**config.mk**
```make
export PLATFORM = asap7
export DESIGN_NAME = bg_scanner
export DESIGN_NICKNAME = d
export VERILOG_FILES = /design/src/rtl/bg_scan_pkg.sv /design/src/rtl/bg_scanner_vga_timing.sv /design/src/rtl/bg_scanner.sv
export SDC_FILE = /design/constraint.sdc
export NUM_CORES = 1
export LEC_CHECK = 0
export BUFFER_PORTS_ARGS = -buffer_cell BUFx2_ASAP7_75t_R
export CAP_MARGIN = 20
export CELL_PAD_IN_SITES_DETAIL_PLACEMENT = 1
export CELL_PAD_IN_SITES_GLOBAL_PLACEMENT = 1
export CORE_MARGIN = 1.2
export CORE_UTILIZATION = 35
export CORNER = TC
export DETAILED_ROUTE_END_ITERATION = 7
export GPL_TIMING_DRIVEN = 0
export PLACE_DENSITY_LB_ADDON = 0.1
export SETUP_SLACK_MARGIN = 50.0
export SYNTH_ARGS = -nofsm -noshare
export SYNTH_HDL_FRONTEND = slang
export SYNTH_HIERARCHICAL = 1
export SYNTH_MINIMUM_KEEP_SIZE = 0
export SYNTH_SLANG_ARGS = --single-unit
```
**constraint.sdc**
```tcl
# times in ps, capacitances in fF
create_clock -name clk -period 582 [get_ports clk]
set_input_delay 87.3 -clock clk [delete_from_list [all_inputs] [get_ports clk]]
set_output_delay 87.3 -clock clk [all_outputs]
set_load 5 [all_outputs]
```
**src/rtl/bg_scan_pkg.sv**
```systemverilog
// Shared constants and types for the background raster scanner.
package bg_scan_pkg;

    localparam int H_ACTIVE = 640;
    localparam int H_FP     = 16;
    localparam int H_SYNC   = 96;
    localparam int H_BP     = 48;
    localparam int V_ACTIVE = 480;
    localparam int V_FP     = 10;
    localparam int V_SYNC   = 2;
    localparam int V_BP     = 33;
    localparam int H_TOTAL  = H_ACTIVE + H_FP + H_SYNC + H_BP;
    localparam int V_TOTAL  = V_ACTIVE + V_FP + V_SYNC + V_BP;

    localparam int COLOR_W  = 12;
    localparam int ROM_W    = 7;
    localparam int CNT_W    = 10;

    typedef logic [COLOR_W-1:0] color_t;
    typedef logic [ROM_W-1:0]   rom_coord_t;
    typedef logic [CNT_W-1:0]   cnt_t;

    // Per-pixel decode carried from the fetch stage to the output stage.
    typedef struct packed {
        logic act;
        logic hs;
        logic vs;
    } pix_ctl_t;

    // Downscale a screen coordinate and add scroll; 7-bit truncation tiles the ROM.
    function automatic rom_coord_t scale_scroll(input cnt_t c, input int unsigned sh,
                                                input rom_coord_t s);
        cnt_t sc;
        sc = c >> sh;
        return sc[ROM_W-1:0] + s;
    endfunction

endpackage

```
**src/rtl/bg_scanner_vga_timing.sv**
```systemverilog
// Pixel divider plus horizontal/vertical raster counters with active and sync decode.
module vga_timing
    import bg_scan_pkg::*;
#(
    parameter int DIV      = 4,
    parameter int H_ACT    = H_ACTIVE,
    parameter int H_F      = H_FP,
    parameter int H_S      = H_SYNC,
    parameter int H_B      = H_BP,
    parameter int V_ACT    = V_ACTIVE,
    parameter int V_F      = V_FP,
    parameter int V_S      = V_SYNC,
    parameter int V_B      = V_BP
) (
    input  logic     clk,
    input  logic     rst_n,
    output logic     tick,
    output cnt_t     h_cnt,
    output cnt_t     v_cnt,
    output logic     frame_wrap,
    output logic     line_act,
    output pix_ctl_t pix_ctl
);

    localparam int H_TOT = H_ACT + H_F + H_S + H_B;
    localparam int V_TOT = V_ACT + V_F + V_S + V_B;
    localparam int DIV_W = $clog2(DIV);

    logic [DIV_W-1:0] div_cnt_q, div_cnt_d;
    cnt_t             h_cnt_q, h_cnt_d;
    cnt_t             v_cnt_q, v_cnt_d;
    logic             h_wrap, v_wrap;

    always_ff @(posedge clk or negedge rst_n) begin
        if (!rst_n) begin
            div_cnt_q <= '0;
            h_cnt_q   <= '0;
            v_cnt_q   <= '0;
        end else begin
            div_cnt_q <= div_cnt_d;
            h_cnt_q   <= h_cnt_d;
            v_cnt_q   <= v_cnt_d;
        end
    end

    always_comb begin
        tick      = (div_cnt_q == DIV_W'(DIV - 1));
        h_wrap    = (h_cnt_q == cnt_t'(H_TOT - 1));
        v_wrap    = (v_cnt_q == cnt_t'(V_TOT - 1));
        div_cnt_d = tick ? '0 : div_cnt_q + 1'b1;
        h_cnt_d   = h_cnt_q;
        v_cnt_d   = v_cnt_q;
        if (tick) begin
            h_cnt_d = h_wrap ? '0 : h_cnt_q + 1'b1;
            if (h_wrap) v_cnt_d = v_wrap ? '0 : v_cnt_q + 1'b1;
        end
    end

    always_comb begin
        h_cnt       = h_cnt_q;
        v_cnt       = v_cnt_q;
        frame_wrap  = tick && h_wrap && v_wrap;
        line_act    = (v_cnt_q < cnt_t'(V_ACT));
        pix_ctl.act = (h_cnt_q < cnt_t'(H_ACT)) && line_act;
        pix_ctl.hs  = (h_cnt_q >= cnt_t'(H_ACT + H_F)) &&
                      (h_cnt_q <  cnt_t'(H_ACT + H_F + H_S));
        pix_ctl.vs  = (v_cnt_q >= cnt_t'(V_ACT + V_F)) &&
                      (v_cnt_q <  cnt_t'(V_ACT + V_F + V_S));
    end

endmodule

```
**src/rtl/bg_scanner.sv**
```systemverilog
// Background raster scanner: scrolled/scaled ROM addressing and aligned RGB + sync out.
module bg_scanner
    import bg_scan_pkg::*;
#(
    parameter int DIV         = 4,
    parameter int SCALE_SHIFT = 2,
    parameter int H_ACTIVE    = bg_scan_pkg::H_ACTIVE,
    parameter int H_FP        = bg_scan_pkg::H_FP,
    parameter int H_SYNC      = bg_scan_pkg::H_SYNC,
    parameter int H_BP        = bg_scan_pkg::H_BP,
    parameter int V_ACTIVE    = bg_scan_pkg::V_ACTIVE,
    parameter int V_FP        = bg_scan_pkg::V_FP,
    parameter int V_SYNC      = bg_scan_pkg::V_SYNC,
    parameter int V_BP        = bg_scan_pkg::V_BP
) (
    input  logic               clk,
    input  logic               rst_n,
    input  logic [ROM_W-1:0]   scroll_x,
    input  logic [ROM_W-1:0]   scroll_y,
    output logic               rom_en,
    output logic [ROM_W-1:0]   rom_x,
    output logic [ROM_W-1:0]   rom_y,
    input  logic [COLOR_W-1:0] rom_color,
    output logic [COLOR_W-1:0] rgb,
    output logic               hsync_n,
    output logic               vsync_n,
    output logic               frame_start
);

    // The ROM needs two clocks, which must fit inside one pixel period.
    if (DIV < 3) begin : g_bad_div
        $error("bg_scanner: DIV must be >= 3");
    end

    logic     tick, frame_wrap, line_act;
    cnt_t     h_cnt, v_cnt;
    pix_ctl_t pix_ctl;

    vga_timing #(
        .DIV   (DIV),
        .H_ACT (H_ACTIVE), .H_F (H_FP), .H_S (H_SYNC), .H_B (H_BP),
        .V_ACT (V_ACTIVE), .V_F (V_FP), .V_S (V_SYNC), .V_B (V_BP)
    ) u_timing (
        .clk        (clk),
        .rst_n      (rst_n),
        .tick       (tick),
        .h_cnt      (h_cnt),
        .v_cnt      (v_cnt),
        .frame_wrap (frame_wrap),
        .line_act   (line_act),
        .pix_ctl    (pix_ctl)
    );

    rom_coord_t scroll_x_q, scroll_x_d, scroll_y_q, scroll_y_d;
    rom_coord_t rom_x_q, rom_x_d, rom_y_q, rom_y_d;
    logic       rom_en_q, rom_en_d;
    pix_ctl_t   ctl_q, ctl_d;
    color_t     rgb_q, rgb_d;
    logic       hsync_n_q, hsync_n_d, vsync_n_q, vsync_n_d;
    logic       frame_start_q, frame_start_d;

    always_ff @(posedge clk or negedge rst_n) begin
        if (!rst_n) begin
            scroll_x_q    <= '0;
            scroll_y_q    <= '0;
            rom_x_q       <= '0;
            rom_y_q       <= '0;
            rom_en_q      <= 1'b0;
            ctl_q         <= '0;
            rgb_q         <= '0;
            hsync_n_q     <= 1'b1;
            vsync_n_q     <= 1'b1;
            frame_start_q <= 1'b0;
        end else begin
            scroll_x_q    <= scroll_x_d;
            scroll_y_q    <= scroll_y_d;
            rom_x_q       <= rom_x_d;
            rom_y_q       <= rom_y_d;
            rom_en_q      <= rom_en_d;
            ctl_q         <= ctl_d;
            rgb_q         <= rgb_d;
            hsync_n_q     <= hsync_n_d;
            vsync_n_q     <= vsync_n_d;
            frame_start_q <= frame_start_d;
        end
    end

    always_comb begin
        // Address math sees the freshly latched scroll on the boundary tick.
        scroll_x_d    = frame_wrap ? scroll_x : scroll_x_q;
        scroll_y_d    = frame_wrap ? scroll_y : scroll_y_q;
        frame_start_d = frame_wrap;
        rom_x_d       = rom_x_q;
        rom_y_d       = rom_y_q;
        rom_en_d      = rom_en_q;
        ctl_d         = ctl_q;
        rgb_d         = rgb_q;
        hsync_n_d     = hsync_n_q;
        vsync_n_d     = vsync_n_q;
        if (tick) begin
            rom_x_d   = scale_scroll(h_cnt, SCALE_SHIFT, scroll_x_d);
            rom_y_d   = scale_scroll(v_cnt, SCALE_SHIFT, scroll_y_d);
            rom_en_d  = line_act;
            ctl_d     = pix_ctl;
            rgb_d     = ctl_q.act ? rom_color : '0;
            hsync_n_d = ~ctl_q.hs;
            vsync_n_d = ~ctl_q.vs;
        end
    end

    always_comb begin
        rom_x       = rom_x_q;
        rom_y       = rom_y_q;
        rom_en      = rom_en_q;
        rgb         = rgb_q;
        hsync_n     = hsync_n_q;
        vsync_n     = vsync_n_q;
        frame_start = frame_start_q;
    end

endmodule
```
==> summary.md, run 1 <==
| Metric | Value |
|---|---|
| Clock power frac | `0.475` |
| Iteration-0 DRC Markers | `110` |
| Achievable frequency | `1940 MHz` |
| Fillcell total | `1062` |
| Worst hold margin | `36.0 ps` |
| # diodes | `0` |
| Net Sw Power | `just under 0.06 mW` |
| Layout Utilization | `0.435` |
| Num CTS Buffers | `9` |
| Syn-to-layout area delta | `21.7%` |
| Vias | `3993` |
| Worst Skew | `around 3.5 ps` |
| Post-route ant nets | `0` |
| Hold Fails Final Rpt | `0` |
| Pint | `0.146 mW` |
| Sw frac | `0.289` |
| Maximum VDD drop | `785 uV` |
| Vias in the first global route | `3931` |
| Avg Inst Size Synth | `0.144 um2` |
| Post-Synthesis Cells | `just over 400` |
| Slew headroom | `0.631` |
| Design area | `71.0 um2` |
| CP Data Arrival Time | `572 ps` |
| Maxcap violations | `0` |
| Final period utilization | `0.885` |
| I/O Pins | `58` |
| Congestion Overflow GR | `0` |
| Initial Utilization | `0.358` |
| DIE HEIGHT | `15.3 um` |
| Clock tree buffer depth | `2` |
| Worst skew pair latency | `62 ps` |
| Slew Limit Fails | `0` |
| # nets final | `578` |
| Detailed Routing Iterations Pass 1 | `3` |
| Setup violators final | `0` |
| H-tree Lvls | `3` |
| WL final | `between 1 and 1.5 mm` |
| Comb power frac | `0.086` |
| Ratio of cells with drive above 1 in the final layout | `0.356` |
| Pre-CTS setup slack | `-0.562 ps` |
| Clk slew on worst S/H paths | `around 21 ps` |
| Core box area | `163 um2` |
| RePlAce Congestion | `between 0.5 and 0.6` |
| Post-Syn Area | `58.3 um2` |
| Drt drc | `0` |
| Row count | `47` |
| First-pass GRT wire length | `about 1.9 mm` |
| CTS sink cnt | `69` |
| Pin count of the biggest net entering global routing | `29` |
| Leakage | `59.4 nW` |
| Setup CP Type | `reg2reg` |
| Global router's overall resource usage | `0.0654` |
| Unrepaired setup endpoints after global routing | `no` |
| Routed len/inst | `between 1.5 and 2 um` |
| Min-delay worst type | `in2async` |
| Cts hold-fix bufs | `0` |
| Seq pwr share | `0.439` |
| Worst setup EP type | `flop` |
| Fin worst setup slack | `66.7 ps` |
| PD cells | `2900 nW/um2` |
| Die X | `15.3 um` |
| CTS tree | `done` |
| CP required | `639 ps` |
| Placed Area | `68.8 um2` |
| Die Area | `about 230 um2` |
| Root Driver | `BUFx4` |
| Ys Warns | `33` |
| Worst slew pin tran | `118 ps` |
| Setup total negative slack | `0 ps` |
| Startpoint type of the worst setup path | `flop` |
| Via/cell ratio | `6.17` |
| Min Clock Period, post-route | `515 ps` |
| Status | `complete, no violations` |
| Port bufs | `57` |
| Post-DP HPWL | `936 um` |
| Crit-path max FO | `10` |
## final timing paths
kind	depth (start not counted)	slack [ps]	start	end
worst max-delay path	14	67	u_timing/h_cnt[0]$_DFFE_PN0P_	rom_y[6]$_DFFE_PN0P_
worst min-delay path	1	36	rst_n	rgb[10]$_DFFE_PN0P_
worst max register to register	14	67	u_timing/h_cnt[0]$_DFFE_PN0P_	rom_y[6]$_DFFE_PN0P_
worst min register to register	2	66	scroll_x_q[6]$_DFF_PN0_	scroll_x_q[6]$_DFF_PN0_
max in group asynchronous	3	434	rst_n	u_timing/div_cnt_q[0]$_DFF_PN0_
min in group clk	2	48	scroll_y[6]	scroll_y_q[6]$_DFF_PN0_
## power groups by stage
| stage | Sequential [mW] | Combinational, mW | Clock, mW |
|---|---|---|---|
| after floorplan | 0.0931 | 0.00850 | 0 |
| after global placement | 0.0932 | 0.0164 | 0 |
| after detailed placement | 0.0932 | 0.0178 | 0 |
| after CTS | 0.0905 | 0.0179 | 0.100 |
| after global routing | 0.0905 | 0.0190 | 0.105 |
| final | 0.0905 | 0.0178 | 0.0978 |
## per-layer routing
metal,wire length [um],track usage
M7,0,0
M4,56,0.0145
M5,39,0.0243
M6,0,0
M3,587,0.132
M2,514,0.148
## cell type report
class / instances / area (um2) / share of cell area
tie cells: 69 / 3.02 / 0.0425
inverters: 61 / 2.74 / 0.0386
repair buffers: 65 / 5.26 / 0.0741
multi-input cells: 255 / 27.8 / 0.392
clock buffers: 16 / 1.69 / 0.0238
flip-flops and latches: 69 / 26.2 / 0.368
plain buffers: 18 / 1.57 / 0.0222
well taps: 94 / 2.74 / 0.0386
## layout by cell type, fill, tap and decap left out, types with 14 or more instances in the layout
| cell type | count |
|---|---|
| NAND2x1 | 27 |
| NOR2x1 | 24 |
| INVx1 | 58 |
| DFFASRHQNx1 | 69 |
| AND3x1 | 23 |
| AO21x1 | 42 |
| BUFx2 | 76 |
| TIEHIx1 | 69 |
| XNOR2x2 | 27 |
| AND2x2 | 14 |
## critical path, cell delays in order (launching register included)
cell and delay [ps]:
DFFASRHQNx1 69, OR5x1 66, NOR3x1 29, NAND3x1 27, INVx3 22, INVx3 15, BUFx6f 24, OR2x2 29
AND2x2 24, NAND2x1 18, FAx1 32, MAJx2 39, MAJx2 34, OA33x2 37, OA211x2 38
## registers in the layout, indices dropped and copies added, names as in the netlist
signal / cells
u_timing/h_cnt: 10
rom_x: 7
rom_y: 7
hsync_n: 1
rom_en: 1
u_timing/div_cnt_q: 2
scroll_x_q: 7
rgb: 12
frame_start: 1
u_timing/v_cnt: 10
scroll_y_q: 7
ctl_q: 3
vsync_n: 1
## metrics by stage
step / std cells / power (mW)
floorplan: 472 / 0.102
global placement: 623 / 0.110
detailed placement: 625 / 0.111
CTS: 644 / 0.209
global route: 647 / 0.214
finish: 647 / 0.206
## timing repair
action	in CTS	in global routing
endpoints found under the setup margin	6	2
pin swaps	2	3
endpoints found under the hold margin	0	0
gates resized for setup	2	1
setup buffers	3	3
Note: power is estimated with default switching activity, not from simulation.
==> inputs of run 2 (changes only) <==
--- a/config.mk
+++ b/config.mk
@@ -15,6 +15,7 @@
 export DETAILED_ROUTE_END_ITERATION = 7
 export GPL_TIMING_DRIVEN = 0
 export PLACE_DENSITY_LB_ADDON = 0.1
+export RECOVER_POWER = 50
 export SETUP_SLACK_MARGIN = 50.0
 export SYNTH_ARGS = -nofsm -noshare
 export SYNTH_HDL_FRONTEND = slang
==> run 2 against run 1 <==
  * Clock power about the same
  * Cell count unchanged
  * Global-route usage unchanged
  * Clock skew about the same
  * Non-clock buffer count unchanged
  * Core utilization down 0.35 points
  * Wire length about the same
  * Final area down 0.80%
  * Flip-flop and latch count unchanged
  * Critical path type unchanged
  * Critical endpoint unchanged
==> summary.md, run 2 (synthesis results as in run 1) <==
| Metric | Value |
|---|---|
| Pre-CTS setup slack | `-0.562 ps` |
| Most used cell, CP | `MAJx2` |
| Port bufs | `57` |
| Num CTS Buffers | `9` |
| Commonest non-fill, non-tap cells in the layout | `81 x BUFx2, 69 x DFFASRHQNx1, 69 x TIEHIx1` |
| Iteration-0 DRC Markers | `88` |
| Clock tree buffer depth | `2` |
| Setup violators final | `0` |
| DIE HEIGHT | `15.3 um` |
| Seq pwr share | `0.442` |
| Design area | `between 70 and 80 um2` |
| Hold Fails Final Rpt | `0` |
| Maxcap violations | `0` |
| Reg-to-Reg Start | `u_timing/h_cnt[0]$_DFFE_PN0P_` |
| WL final | `between 1 and 1.5 mm` |
| Unrepaired setup endpoints after global routing | `no` |
| Placed Area | `68.8 um2` |
| Sw frac | `0.289` |
| R2r setup slk | `48 ps` |
| Setup total negative slack | `0 ps` |
| Design Power | `0.205 mW` |
| Global router's overall resource usage | `0.0654` |
| Row count | `47` |
| Critical path's top delay family | `simple AND/OR/NAND/NOR gates` |
| Congestion Overflow GR | `0` |
| Worst Skew | `3.51 ps` |
| CP Data Arrival Time | `590 ps` |
| Cells along the critical path | `OR5x1, NOR3x1, NAND3x1, INVx1, INVx3, BUFx6f, OR2x2, AND2x2, NAND2x1, FAx1, MAJx2, MAJx2, OA33x2, OA211x2` |
| Fillcell total | `1067` |
| # nets final | `~580` |
| Startpoint type of the worst setup path | `flop` |
| Status | `complete, no violations` |
| Detailed Routing Iterations Pass 1 | `2` |
| Die Area | `234 um2` |
| Layout Utilization | `0.432` |
| Drt drc | `0` |
| Min-delay worst type | `in2async` |
| Routed len/inst | `about 1.9 um` |
| First-pass GRT wire length | `1.93 mm` |
| Leakage | `58.1 nW` |
| Slew headroom | `0.594` |
| Setup crit start | `u_timing/h_cnt[0]$_DFFE_PN0P_` |
| Worst slew pin tran | `130 ps` |
| Max reg flops | `12` |
| Min Clock Period, post-route | `534 ps` |
| Ratio of cells with drive above 1 in the final layout | `0.354` |
| Clock power frac | `0.477` |
| Root Driver | `BUFx4` |
| CTS tree | `done` |
| Post-route insts no fill | `647` |
| Post-route ant nets | `0` |
| Placed cells | `about 630` |
| Core box area | `between 150 and 200 um2` |
| Via/cell ratio | `slightly above 6` |
| Worst skew pair latency | `62 ps` |
| Pint | `0.146 mW` |
| # diodes | `0` |
| Final period utilization | `0.917` |
| Setup CP Type | `reg2reg` |
| Syn-to-layout area delta | `20.7%` |
| RePlAce Congestion | `0.523` |
| Worst Path Buf+Inv | `3` |
| Post-DP HPWL | `around 940 um` |
| Crit-path max FO | `10` |
| Die X | `~15 um` |
| Vias in the first global route | `between 3000 and 4000` |
| Max stage delay cell, worst path | `DFFASRHQNx1` |
| Fin worst setup slack | `48.4 ps` |
| Worst hold margin | `35.1 ps` |
| Max incr delay on CP | `69 ps` |
| Comb power frac | `0.082` |
| CP required | `638 ps` |
| PD cells | `2910 nW/um2` |
| Pin count of the biggest net entering global routing | `29` |
| Initial Utilization | `0.358` |
| Most common cell after layout, fill and taps aside | `BUFx2` |
| I/O Pins | `58` |
| CTS sink cnt | `69` |
| Net Sw Power | `approximately 0.059 mW` |
| Achievable frequency | `around 1900 MHz` |
| Clk slew on worst S/H paths | `21 ps` |
| Vias | `~4000` |
| Maximum VDD drop | `around 800 uV` |
| Slew Limit Fails | `0` |
| H-tree Lvls | `3` |
| Worst setup EP type | `flop` |
==> run 2: per-layer routing <==
metal / track usage / wire (um) / vias to the layer above
M6: 0 / 0 / 0
M2: 0.148 / 507 / 2279
M1: - / - / 1542
M3: 0.132 / 592 / 126
M5: 0.0243 / 39 / 0
M7: 0 / 0 / -
M4: 0.0145 / 60 / 38
==> run 2: layout make-up <==
cell class                      instances  area, um2  area share
Timing Repair Buffer                   65       4.80      0.0681
Clock buffer                           16       1.69      0.0240
Multi-Input combinational cell        255       27.8       0.395
Sequential cell                        69       26.2       0.371
Buffer                                 18       1.50      0.0213
Inverter                               61       2.71      0.0385
Tie cell                               69       3.02      0.0428
Tap cell                               94       2.74      0.0389
==> run 2: worst reg2reg max path, stage delays in order, from the launching register on <==
cell         delay, ps
DFFASRHQNx1         69
OR5x1               65
NOR3x1              30
NAND3x1             24
INVx1               36
INVx3               21
BUFx6f              27
OR2x2               31
AND2x2              25
NAND2x1             19
FAx1                32
MAJx2               39
MAJx2               34
OA33x2              37
OA211x2             38
==> run 2: what timing repair did <==
item                       in CTS  in global routing
pin swaps                       2                  3
gates resized for setup         2                  1
setup endpoints to repair       6                  2
setup buffers                   3                  3
hold buffers                    0                  0
==> run 2: power by group through the flow <==
| stage | registers (mW) | clock network [mW] | logic, mW |
|---|---|---|---|
| floorplan | 0.0931 | 0 | 0.00850 |
| global placement | 0.0932 | 0 | 0.0164 |
| detailed placement | 0.0932 | 0 | 0.0178 |
| CTS | 0.0905 | 0.100 | 0.0179 |
| global route | 0.0905 | 0.105 | 0.0179 |
| finish | 0.0905 | 0.0976 | 0.0167 |
==> run 2: path summary, 6_finish.rpt <==
check,to,cells past startpoint
min in group clk,scroll_y_q[6]$_DFF_PN0_,2
worst max register to register,rom_y[6]$_DFFE_PN0P_,14
max in group asynchronous,u_timing/div_cnt_q[0]$_DFF_PN0_,3
worst max-delay path,rom_y[6]$_DFFE_PN0P_,14
worst min-delay path,rgb[10]$_DFFE_PN0P_,1
worst min register to register,scroll_x_q[6]$_DFF_PN0_,2
==> inputs of run 3 (changes only) <==
--- a/config.mk
+++ b/config.mk
@@ -5,6 +5,7 @@
 export SDC_FILE = /design/constraint.sdc
 export NUM_CORES = 1
 export LEC_CHECK = 0
+export ABC_AREA = 1
 export BUFFER_PORTS_ARGS = -buffer_cell BUFx2_ASAP7_75t_R
 export CAP_MARGIN = 20
 export CELL_PAD_IN_SITES_DETAIL_PLACEMENT = 1
==> run 3 against run 2 <==
  * First-iteration DRC count rose by 3.4%
  * Critical path depth did not move
  * Clock skew rose by 0.30 ps
  * Critical endpoint is now rom_x[4]$_DFFE_PN0P_
  * Worst setup slack improved by 15 ps
  * Final area rose by 2.2%
  * Wire length fell by 0.50%
  * Core utilization fell by 0.70 points
==> summary.md, run 3 <==
| Metric | Value |
|---|---|
| Status | `complete, no violations` |
| CP Data Arrival Time | `565 ps` |
| Ratio of cells with drive above 1 in the final layout | `0.271` |
| CTS sink cnt | `around 70` |
| Vias | `3918` |
| Top-area cell type share of the netlist area | `0.435` |
| Maximum VDD drop | `894 uV` |
| Pin count of the biggest net entering global routing | `29` |
| Synth cell types | `39` |
| Vias in the first global route | `3900` |
| M2 wire length | `519 um` |
| Post-route ant nets | `0` |
| Net Sw Power | `0.0630 mW` |
| Pint | `approximately 0.15 mW` |
| Core box area | `169 um2` |
| Unrepaired setup endpoints after global routing | `no` |
| CTS tree | `done` |
| Most common cell in the synthesized netlist | `INVx1` |
| Placed cells | `around 640` |
| Comb power frac | `0.076` |
| Layout Utilization | `0.425` |
| Avg Inst Size Synth | `0.143 um2` |
| Commonest non-fill, non-tap cells in the layout | `77 x INVx1, 69 x BUFx2, 69 x DFFASRHQNx1, 69 x TIEHIx1, 48 x NOR2x1` |
| Worst skew pair latency | `about 63 ps` |
| I/O Pins | `58` |
| Iteration-0 DRC Markers | `91` |
| Row count | `48` |
| Drt drc | `0` |
| DIE HEIGHT | `15.5 um` |
| Slew Limit Fails | `0` |
| PD cells | `3010 nW/um2` |
| Via/cell ratio | `5.93` |
| Synth top cells by count | `77 x INVx1, 69 x DFFASRHQNx1, 47 x NOR2x1` |
| Syn-to-layout area delta | `19.6%` |
| Routed len/inst | `1.80 um` |
| Clk slew on worst S/H paths | `roughly 23 ps` |
| Clock tree buffer depth | `2` |
| Setup violators final | `0` |
| Setup CP Type | `reg2reg` |
| Synth area leaders | `DFFASRHQNx1 43%, NOR2x1 6.8%, INVx1 5.6%` |
| Leakage | `approximately 59 nW` |
| RePlAce Congestion | `0.541` |
| Post-route insts no fill | `between 600 and 700` |
| Routed M3 length | `about 580 um` |
| Hold Fails Final Rpt | `0` |
| Setup total negative slack | `0 ps` |
| Port bufs | `57` |
| Maxcap violations | `0` |
| Startpoint type of the worst setup path | `flop` |
| Global router's overall resource usage | `0.0635` |
| Worst Skew | `approximately 3.8 ps` |
| Worst slew pin tran | `135 ps` |
| Synth Flop Type | `DFFASRHQNx1` |
| Most common cell after layout, fill and taps aside | `INVx1` |
| Async set-reset flop share out of synthesis | `1.00` |
| Ys Warns | `33` |
| Sw frac | `0.291` |
| Achievable frequency | `1930 MHz` |
| Congestion Overflow GR | `0` |
| Min Clock Period, post-route | `just over 500 ps` |
| Max reg flops | `12` |
| # nets final | `slightly below 600` |
| Post-DP HPWL | `approximately 950 um` |
| Slew headroom | `0.577` |
| Sequential share of the synthesized area | `0.435` |
| Num CTS Buffers | `9` |
| Initial Utilization | `0.355` |
| Fillcell total | `1100` |
| WL final | `1.19 mm` |
| Placed Area | `70.7 um2` |
| Yosys reg bits | `69` |
| Root Driver | `BUFx4` |
| Die Area | `241 um2` |
| Post-Syn Area | `60.2 um2` |
| Detailed Routing Iterations Pass 1 | `3` |
| CP required | `629 ps` |
| Die X | `~16 um` |
| H-tree Lvls | `3` |
| Final period utilization | `0.891` |
| Design area | `approximately 70 um2` |
| # diodes | `0` |
| First-pass GRT wire length | `1.95 mm` |
| Min-delay worst type | `in2async` |
| Seq pwr share | `0.439` |
| Crit-path max FO | `10` |
| M4 Wirelength | `between 40 and 50 um` |
| Worst setup EP type | `flop` |
| Post-Synthesis Cells | `421` |
| Biggest area consumer among synthesized cells | `DFFASRHQNx1` |
| Design Power | `0.216 mW` |
| Clock power frac | `0.485` |
run 3: through the flow:
stage	worst slack [ps]	hold WS (ps)
after CTS	60.6	25.8
after global routing	35.0	22.2
after floorplan	121	54.2
after detailed placement	57.4	56.6
final	63.6	24.5
after global placement	62.6	55.4
run 3: repair_timing:
action	4_1_cts	5_1_grt
gates resized for setup	0	0
hold buffers	0	0
setup endpoints to repair	0	3
setup buffers	0	2
run 3: layer usage:
metal	global-route usage	share of wire	vias up
M6	0	0	0
M7	0	0	-
M4	0.0139	0.041	40
M1	-	-	1506
M2	0.144	0.44	2248
M5	0.0251	0.037	0
M3	0.127	0.49	124
run 3: worst paths after layout:
kind | from | endpoint | slack, ps | cells after the start
hold reg to reg | u_timing/div_cnt_q[0]$_DFF_PN0_ | u_timing/div_cnt_q[0]$_DFF_PN0_ | 58 | 0
hold / removal | rst_n | rgb[3]$_DFFE_PN0P_ | 25 | 1
setup / recovery | u_timing/h_cnt[2]$_DFFE_PN0P_ | rom_x[4]$_DFFE_PN0P_ | 64 | 14
max in group asynchronous | rst_n | u_timing/v_cnt[4]$_DFFE_PN0P_ | 359 | 3
setup reg to reg | u_timing/h_cnt[2]$_DFFE_PN0P_ | rom_x[4]$_DFFE_PN0P_ | 64 | 14
min in group clk | rom_color[7] | rgb[7]$_DFFE_PN0P_ | 41 | 2
run 3: power by group through the flow:
| stage | clock network (mW) | registers [mW] | logic, mW |
|---|---|---|---|
| 2_1_floorplan | 0 | 0.0978 | 0.00806 |
| 3_3_place_gp | 0 | 0.0979 | 0.0162 |
| 3_5_place_dp | 0 | 0.0978 | 0.0177 |
| 4_1_cts | 0.108 | 0.0949 | 0.0178 |
| 5_1_grt | 0.112 | 0.0949 | 0.0177 |
| 6_report | 0.105 | 0.0949 | 0.0165 |
run 3: area by class of cell:
class | instances | area, um2 | share of cell area
inverter | 81 | 3.65 | 0.0506
clock inverter | 2 | 0.146 | 0.00203
timing repair buffer | 61 | 4.45 | 0.0618
buffer | 12 | 1.34 | 0.0186
clock buffer | 14 | 1.68 | 0.0233
tie | 69 | 3.02 | 0.0419
tap | 96 | 2.80 | 0.0389
multi-input combinational | 257 | 28.7 | 0.399
sequential | 69 | 26.2 | 0.363
run 3: cells by family after synthesis:
group	after synthesis	synth area share
and+or+nand+nor	145	0.248
DFF	69	0.435
adders and majority gates	3	0.00897
buffers and inverters	93	0.0829
AOI/OAI and AO/OA	84	0.157
other	2	0.00145
xor gates and xnor gates	25	0.0674
run 3: worst max-delay path, cell delays in order (launching register included):
cell,delay [ps]
DFFASRHQNx1,76
NOR2x1,29
NAND3x1,47
NOR2x2,49
INVx4,23
NOR2x1,36
BUFx4f,39
NOR2x1,20
INVx1,10
AND2x2,26
FAx1,35
NAND3x1,21
OA21x2,28
XOR2x2,33
AO21x2,20
